File: src/rtl/rtc_time_counter.sv
// rtc_time_counter: seconds/minutes/hours time-of-day counter.
// Moduli are set by parameters. It counts up or down on a per-second tick,
// accepts a parallel load that is checked before it is applied, and can be
// paused with run.
// Build option: define RTC_ALARM_EN to build the alarm comparator and the
// alarm_out flop. When it is undefined, alarm_out is tied to 0 and the alarm
// inputs are ignored.

// One modulo-MOD counter stage. cnt_nxt and carry are combinational
// look-aheads. The parent uses them to register the wrap pulses and to
// compare against the alarm.
module rtc_stage #(
    parameter  int MOD = 60,
    localparam int W   = $clog2(MOD)
) (
    input  logic         clk,
    input  logic         reset,
    input  logic         step,
    input  logic         dir,
    input  logic         load_en,
    input  logic [W-1:0] load_val,
    output logic [W-1:0] cnt,
    output logic [W-1:0] cnt_nxt,
    output logic         carry
);
    localparam logic [W-1:0] MAX = W'(MOD - 1);

    // Compute the next count and the carry/borrow out for a step
    always_comb begin
        cnt_nxt = cnt;
        carry   = 1'b0;
        if (step) begin
            if (dir) begin
                if (cnt == '0) begin
                    cnt_nxt = MAX;
                    carry   = 1'b1;
                end else begin
                    cnt_nxt = cnt - 1'b1;
                end
            end else begin
                if (cnt == MAX) begin
                    cnt_nxt = '0;
                    carry   = 1'b1;
                end else begin
                    cnt_nxt = cnt + 1'b1;
                end
            end
        end
    end

    // Count register: a load replaces the value, otherwise take the stepped value
    always_ff @(posedge clk or posedge reset) begin
        if (reset)        cnt <= '0;
        else if (load_en) cnt <= load_val;
        else              cnt <= cnt_nxt;
    end
endmodule

module rtc_time_counter #(
    parameter  int SEC_MOD  = 60,
    parameter  int MIN_MOD  = 60,
    parameter  int HOUR_MOD = 24,
    localparam int SW = $clog2(SEC_MOD),
    localparam int MW = $clog2(MIN_MOD),
    localparam int HW = $clog2(HOUR_MOD)
) (
    input  logic          clk,
    input  logic          reset,
    input  logic          tick_in,
    input  logic          run,
    input  logic          dir,
    input  logic          load_valid,
    input  logic [SW-1:0] load_sec,
    input  logic [MW-1:0] load_min,
    input  logic [HW-1:0] load_hour,
    output logic          load_err,
    input  logic          alarm_set,
    input  logic [SW-1:0] alarm_sec,
    input  logic [MW-1:0] alarm_min,
    input  logic [HW-1:0] alarm_hour,
    input  logic          alarm_ack,
    output logic [SW-1:0] seconds,
    output logic [MW-1:0] minutes,
    output logic [HW-1:0] hours,
    output logic          sec_wrap,
    output logic          min_wrap,
    output logic          day_tick,
    output logic          alarm_out
);
    localparam logic [SW:0] SEC_LIM  = (SW+1)'(SEC_MOD);
    localparam logic [MW:0] MIN_LIM  = (MW+1)'(MIN_MOD);
    localparam logic [HW:0] HOUR_LIM = (HW+1)'(HOUR_MOD);

    logic          step, load_ok, load_en;
    logic          sec_c, min_c, hour_c;
    logic [SW-1:0] sec_nxt;
    logic [MW-1:0] min_nxt;
    logic [HW-1:0] hour_nxt;

    // A load always wins over a tick. The tick in that cycle is lost.
    assign step    = tick_in & run & ~load_valid;
    assign load_ok = ({1'b0, load_sec}  < SEC_LIM) &
                     ({1'b0, load_min}  < MIN_LIM) &
                     ({1'b0, load_hour} < HOUR_LIM);
    assign load_en = load_valid & load_ok;

    rtc_stage #(.MOD(SEC_MOD)) u_sec (
        .clk(clk), .reset(reset), .step(step), .dir(dir), .load_en(load_en),
        .load_val(load_sec), .cnt(seconds), .cnt_nxt(sec_nxt), .carry(sec_c)
    );
    rtc_stage #(.MOD(MIN_MOD)) u_min (
        .clk(clk), .reset(reset), .step(sec_c), .dir(dir), .load_en(load_en),
        .load_val(load_min), .cnt(minutes), .cnt_nxt(min_nxt), .carry(min_c)
    );
    rtc_stage #(.MOD(HOUR_MOD)) u_hour (
        .clk(clk), .reset(reset), .step(min_c), .dir(dir), .load_en(load_en),
        .load_val(load_hour), .cnt(hours), .cnt_nxt(hour_nxt), .carry(hour_c)
    );

    // Register the carry pulses and the load-reject flag. Each is one cycle wide.
    always_ff @(posedge clk or posedge reset) begin
        if (reset) begin
            sec_wrap <= 1'b0;
            min_wrap <= 1'b0;
            day_tick <= 1'b0;
            load_err <= 1'b0;
        end else begin
            sec_wrap <= sec_c;
            min_wrap <= min_c;
            day_tick <= hour_c;
            load_err <= load_valid & ~load_ok;
        end
    end

`ifdef RTC_ALARM_EN
    logic [SW-1:0] al_sec;
    logic [MW-1:0] al_min;
    logic [HW-1:0] al_hour;
    logic          armed, fire;

    // Only a step can fire the alarm. A load that lands on the alarm time does not.
    assign fire = step & armed & (sec_nxt == al_sec) &
                  (min_nxt == al_min) & (hour_nxt == al_hour);

    // Capture the alarm time and arm the alarm. The alarm stays armed after it fires.
    always_ff @(posedge clk or posedge reset) begin
        if (reset) begin
            al_sec  <= '0;
            al_min  <= '0;
            al_hour <= '0;
            armed   <= 1'b0;
        end else if (alarm_set) begin
            al_sec  <= alarm_sec;
            al_min  <= alarm_min;
            al_hour <= alarm_hour;
            armed   <= 1'b1;
        end
    end

    // alarm_out level: a new match wins over an ack in the same cycle
    always_ff @(posedge clk or posedge reset) begin
        if (reset)          alarm_out <= 1'b0;
        else if (fire)      alarm_out <= 1'b1;
        else if (alarm_ack) alarm_out <= 1'b0;
    end
`else
    logic unused_alarm;
    assign unused_alarm = ^{alarm_set, alarm_sec, alarm_min, alarm_hour,
                            alarm_ack, sec_nxt, min_nxt, hour_nxt};
    assign alarm_out    = 1'b0;
`endif
endmodule

File: config.mk
export PLATFORM = asap7
export DESIGN_NAME = rtc_time_counter
export DESIGN_NICKNAME = d
export VERILOG_FILES = /design/src/rtl/rtc_time_counter.sv
export SDC_FILE = /design/constraint.sdc
export NUM_CORES = 1
export LEC_CHECK = 0
export ABC_AREA = 1
export BUFFER_PORTS_ARGS = -buffer_cell BUFx2_ASAP7_75t_R
export CORE_UTILIZATION = 60
export CORNER = BC
export CTS_BUF_LIST = BUFx8_ASAP7_75t_R
export CTS_CLUSTER_DIAMETER = 50
export DETAILED_ROUTE_END_ITERATION = 8
export PLACE_DENSITY_LB_ADDON = 0.3
export SKIP_LAST_GASP = 1
export SLEW_MARGIN = 15
export SYNTH_ARGS = -nofsm -noshare
export SYNTH_HDL_FRONTEND = slang
export SYNTH_SLANG_ARGS = --single-unit
File: constraint.sdc
# times in ps, capacitances in fF
create_clock -name clk -period 560 [get_ports clk]
set_input_delay 56 -clock clk [delete_from_list [all_inputs] [get_ports clk]]
set_output_delay 56 -clock clk [all_outputs]
set_load 3 [all_outputs]
==> metrics.cfg, run 1 <==
[sta]
setup_tns_ps=0
setup_viol=0
finalMaxSlewViolations=0
rsz0062_at_grt=false
worstMarginPinSlew_ps=144
min_period_ps=225
clock_skew_ps=1.98
setup_ws_ps=335
hold_slack_ps=32.5
clock.fmax_mhz=4450
finalCritPeriodShare_pct=40.2
maxSlewHeadroom_pct=55.0
hold_viol=0

[drt]
wl_um=561
drc_errors=0
ant_nets=0
topRoutingLayerUsed=M5
vias_per_cell=6.21
m3WireLength_um=282
wl_per_cell_um=1.53
routed-via-count=2273
route.m4.wl_um=47
first_pass_iters=4
drt_iter0_drc=52
drt-m2-wl_um=210

[setup_path]
crit_arrival_ps=246
endpoint_kind=register
worstPathRequired_ps=581
crit_type=primary input to register
worstPathMaxFanout=18
start_kind=primary input

[floorplanning]
ioPinCount=64
die_w_um=9.28
die-area_um2=86.1
core_um2=50.8
die_y_um=9.28
fp-row-count=26
initial_utilization_pct=62.6

[logic_synthesis]
ys_top_cells_by_area=DFFASRHQNx1 25%, NAND2x1 16%, OAI21x1 11%, NOR2x1 8.3%, XOR2x2 6.6%
yosys-top-cells-count=57 x NAND2x1, 30 x NOR2x1, 30 x OAI21x1
syn_area_um2=31.8
synth_cell_types=33
synth.top_cell.area_share_pct=25.0
yosys_register_bits=21
synthAdderAreaFrac_pct=0
yosys.area_share.xor_xnor_pct=6.56
synth_comb_area_leader=simple AND/OR/NAND/NOR gates
synth_compound_area_share_pct=21.8
netlist_instances=259
avgSynthCellArea_um2=0.123
yosys.area_share.simple_pct=36.8
yosysTopAreaCell=DFFASRHQNx1
yosys_warnings=1
synthArstFlopShare_pct=100
yosysMostFrequentCell=NAND2x1
yosysSeqAreaShare_pct=25.0
ys.flop_type=DFFASRHQNx1

[finish]
drive_gt1_share_pct=29.0
diodes=0
final_cell_area_um2=36.6
layout.nets=357
stdcell_count=366
final_util_pct=72.1
fill_cells=294
area_growth_pct=15.3

[power]
leakage_nw=19.3
p_per_area_nw_per_um2=8490
max-vdd-ir-drop_mv=2.02
total_power_mw=0.311

[placement]
portBuffers=43
gp_congestion=0.516
placed_cells=362
placed_area_um2=36.1
dp_hpwl_um=443
dp_slack_ps=298

[global_route]
grt-ovfl-total=0
grt_max_degree=22
grt_pass1_wl_um=938
grt_pass1_vias=2140
track_usage_pct=8.28

[clock_tree]
ctsHoldBuffers=0
postCtsSetupRepairBufs=0
clock_sinks=21
cts_buffers=3
cts_tree=done
clk_pin_slew_ps=13
clock_latency_ps=35
cts_root_buf=BUFx8
cts_buffer_depth=2
ctsResizeCount=0
cts_htree_levels=1

[flow_run]
maxCapViolCount=0

[hold_path]
hold_path.class=primary input to register

[status]
status=finished clean

-- routing by layer --
layer | up-vias | global-route usage [%]
M3 | 113 | 17.4
M5 | 0 | 2.56
M7 | - | 0
M2 | 1239 | 17.9
M6 | 0 | 0
M4 | 24 | 2.17
M1 | 897 | -
-- cells by family (layout without fill, tap and decap cells) --
kind of cell,Yosys count,after routing
buffers and inverters,47,82
other,2,22
AOI/OAI and AO/OA,60,60
DFF,21,21
xor gates and xnor gates,13,13
and+or+nand+nor,116,116
-- worst max-delay path, stage by stage --
cell,delay (ps)
BUFx2,13
NAND2x1,8
OAI21x1,20
NOR3x1,65
AOI21x1,51
NAND2x1,13
NAND2x1,13
-- final cells by class --
cell class,count,area [µm²],area share [%]
Multi-Input combinational cell,189,20.7,56.5
Sequential cell,21,7.96,21.7
Timing Repair Buffer,43,3.13,8.56
Inverter,35,1.76,4.81
Tap cell,52,1.52,4.14
Tie cell,22,0.962,2.63
Clock buffer,3,0.525,1.43
Clock inverter,1,0.0583,0.159
-- layout by cell type, fill, tap and decap left out, drive strengths merged --
master and count:
TIEHI 21, AOI211 1, INV 36, AND2 3
OA21 8, BUF 46, NAND3 6, AOI22 2
AND3 1, TIELO 1, OAI21 30, AOI21 14
OR4 1, NOR3 6, NAND2 62, NOR2 36
AO21 3, DFFASRHQN 21, AND4 1, OAI22 1
XOR2 13, OA211 1
-- state kept, by name, summed over array words and instances, names as in the netlist --
| name | count |
|---|---|
| u_min.cnt | 6 |
| u_sec.cnt | 6 |
| u_hour.cnt | 5 |
| day_tick | 1 |
| load_err | 1 |
| min_wrap | 1 |
| sec_wrap | 1 |
-- power breakdown --
group / switching (mW) / internal (mW) / total, mW
clock network: 0.0202 / 0.0249 / 0.0451
registers: 0.0237 / 0.0629 / 0.0866
logic: 0.103 / 0.0762 / 0.179
-- worst paths after layout --
path | to | depth (start not counted) | start | slack (ps)
setup / recovery | u_hour.cnt[4] | 7 | load_sec[4] | 335
hold / removal | u_sec.cnt[1] | 3 | load_sec[1] | 33
setup reg to reg | u_min.cnt[4] | 7 | u_sec.cnt[1] | 340
hold reg to reg | u_sec.cnt[1] | 1 | u_sec.cnt[1] | 49
max in group asynchronous | u_sec.cnt[4] | 2 | reset | 485
min in group asynchronous | u_min.cnt[1] | 2 | reset | 53
Note: power is estimated with default switching activity, not from simulation.
==> inputs of run 2 (changes only) <==
--- a/config.mk
+++ b/config.mk
@@ -7,7 +7,7 @@
 export LEC_CHECK = 0
 export ABC_AREA = 1
 export BUFFER_PORTS_ARGS = -buffer_cell BUFx2_ASAP7_75t_R
-export CORE_UTILIZATION = 60
+export CORE_UTILIZATION = 56
 export CORNER = BC
 export CTS_BUF_LIST = BUFx8_ASAP7_75t_R
 export CTS_CLUSTER_DIAMETER = 50
==> constraint.sdc (replaced) <==
# times in ps, capacitances in fF
create_clock -name clk -period 230 [get_ports clk]
set_input_delay 23 -clock clk [delete_from_list [all_inputs] [get_ports clk]]
set_output_delay 23 -clock clk [all_outputs]
set_load 3 [all_outputs]
==> metrics.cfg, run 2 (synthesis results as in run 1) <==
[setup_path]
worstPathRequired_ps=251
cp_slowest_cell=DFFASRHQNx1
crit_chain=NOR2x2 > NAND2x2 > OAI21x1 > NAND2x2 > NOR2x2 > AOI21x1 > NAND2x1 > NAND2x1
start_kind=register
cp_num_buf_inv=0
worstPathMaxFanout=5
crit_type=register to register
max_stage_delay_ps=61
crit_family=simple AND/OR/NAND/NOR gates
crit_arrival_ps=235
endpoint_kind=register

[power]
p_per_area_nw_per_um2=20300
leakage_nw=19.8
max-vdd-ir-drop_mv=4.36

[sta]
clock.fmax_mhz=4680
hold_viol=0
rsz0062_at_grt=false
setup_tns_ps=0
worstMarginPinSlew_ps=138
maxSlewHeadroom_pct=56.8
clock_skew_ps=1.57
setup_viol=0
finalCritPeriodShare_pct=92.8
finalMaxSlewViolations=0
min_period_ps=214

[drt]
m3WireLength_um=280
vias_per_cell=6.06
drc_errors=0
drt_iter0_drc=34
wl_um=571
first_pass_iters=4
wl_per_cell_um=1.52
route.m4.wl_um=64
routed-via-count=2280
drt-m2-wl_um=204
ant_nets=0

[finish]
top_regs=u_min.cnt (6), u_sec.cnt (6), u_hour.cnt (5)
final_cell_mix=57 x NAND2x1, 44 x BUFx2, 30 x NOR2x1, 30 x OAI21x1, 28 x INVx1
stdcell_count=376
diodes=0
area_growth_pct=17.8
layout_commonest_cell=NAND2x1
final_cell_area_um2=37.4
layout.nets=365
drive_gt1_share_pct=30.4

[clock_tree]
cts_tree=done
cts_root_buf=BUFx8
clock_sinks=21
postCtsSetupRepairBufs=0
clock_latency_ps=35
cts_buffer_depth=2
cts_htree_levels=1
clk_pin_slew_ps=13
cts_buffers=3

[floorplanning]
initial_utilization_pct=58.1
die-area_um2=90.9
die_w_um=9.53
die_y_um=9.53
core_um2=54.7
ioPinCount=64
fp-row-count=27

[hold_path]
hold_path.class=primary input to register

[flow_run]
maxCapViolCount=0

[status]
status=finished clean

[global_route]
grt_max_degree=22
grt-ovfl-total=0
grt_pass1_wl_um=943
grt_pass1_vias=2156
track_usage_pct=8.21

[placement]
portBuffers=43
placed_cells=371
placed_area_um2=36.8
gp_congestion=0.550
dp_hpwl_um=462

[run 2: changes by cell type in the layout (fill, tap and decap cells not counted)]
| cell | delta |
|---|---|
| INVx1 | +1 |
| BUFx3 | +6 |
| INVx2 | -1 |
| BUFx2 | +1 |
| BUFx6f | +1 |
[run 2: path summary, 6_finish.rpt]
path	cells past startpoint	slack, ps	startpoint	to
min in group asynchronous	2	20	reset	u_hour.cnt[2]
worst max-delay path	8	16	u_sec.cnt[1]	u_hour.cnt[2]
worst max register to register	8	16	u_sec.cnt[1]	u_hour.cnt[2]
worst min register to register	1	49	u_sec.cnt[1]	u_sec.cnt[1]
worst min-delay path	3	0.8	load_min[0]	u_min.cnt[0]
max in group asynchronous	2	188	reset	u_min.cnt[5]
[run 2: layout make-up]
class	count	area, µm²
multi-input combinational	189	20.7
tie	22	0.962
sequential	21	7.96
fill	351	17.3
tap	54	1.57
timing repair buffer	51	3.88
clock buffer	3	0.525
inverter	35	1.76
clock inverter	1	0.0437
[run 2: layer usage]
metal	track usage, %	vias to the layer above	part of all wire, %
M7	0	-	0
M6	0	0	0
M5	2.64	0	3.7
M4	2.80	24	11
M3	16.8	136	49
M2	17.6	1207	36
M1	-	913	-
[run 2: what timing repair did]
action                                  CTS  global route
hold endpoints to repair                  1             0
hold buffers                              1             0
gates resized for setup                   0             0
endpoints found under the setup margin    0             0
[run 2: through the flow]
step,hold slack [ps],worst slack [ps],total power [mW],util (%)
after floorplan,23.0,28.1,0.596,-
after global placement,36.4,20.8,0.651,67.2
after detailed placement,36.4,19.2,0.655,67.2
after CTS,0.326,17.7,0.764,68.4
after global routing,1.47,9.24,0.789,68.4
final,0.788,16.4,0.760,68.4
[run 2: worst register-to-register path, stage by stage, from the launching register on]
cell         delay, ps
DFFASRHQNx1         61
NOR2x2              24
NAND2x2             15
OAI21x1             19
NAND2x2             18
NOR2x2              14
AOI21x1             26
NAND2x1             13
NAND2x1             11
[run 2: power by group]
| group | internal, mW | switching, mW | total (mW) |
|---|---|---|---|
| logic | 0.189 | 0.254 | 0.443 |
| registers | 0.153 | 0.0555 | 0.209 |
| clock network | 0.0604 | 0.0480 | 0.108 |
| total | 0.403 | 0.358 | 0.760 |
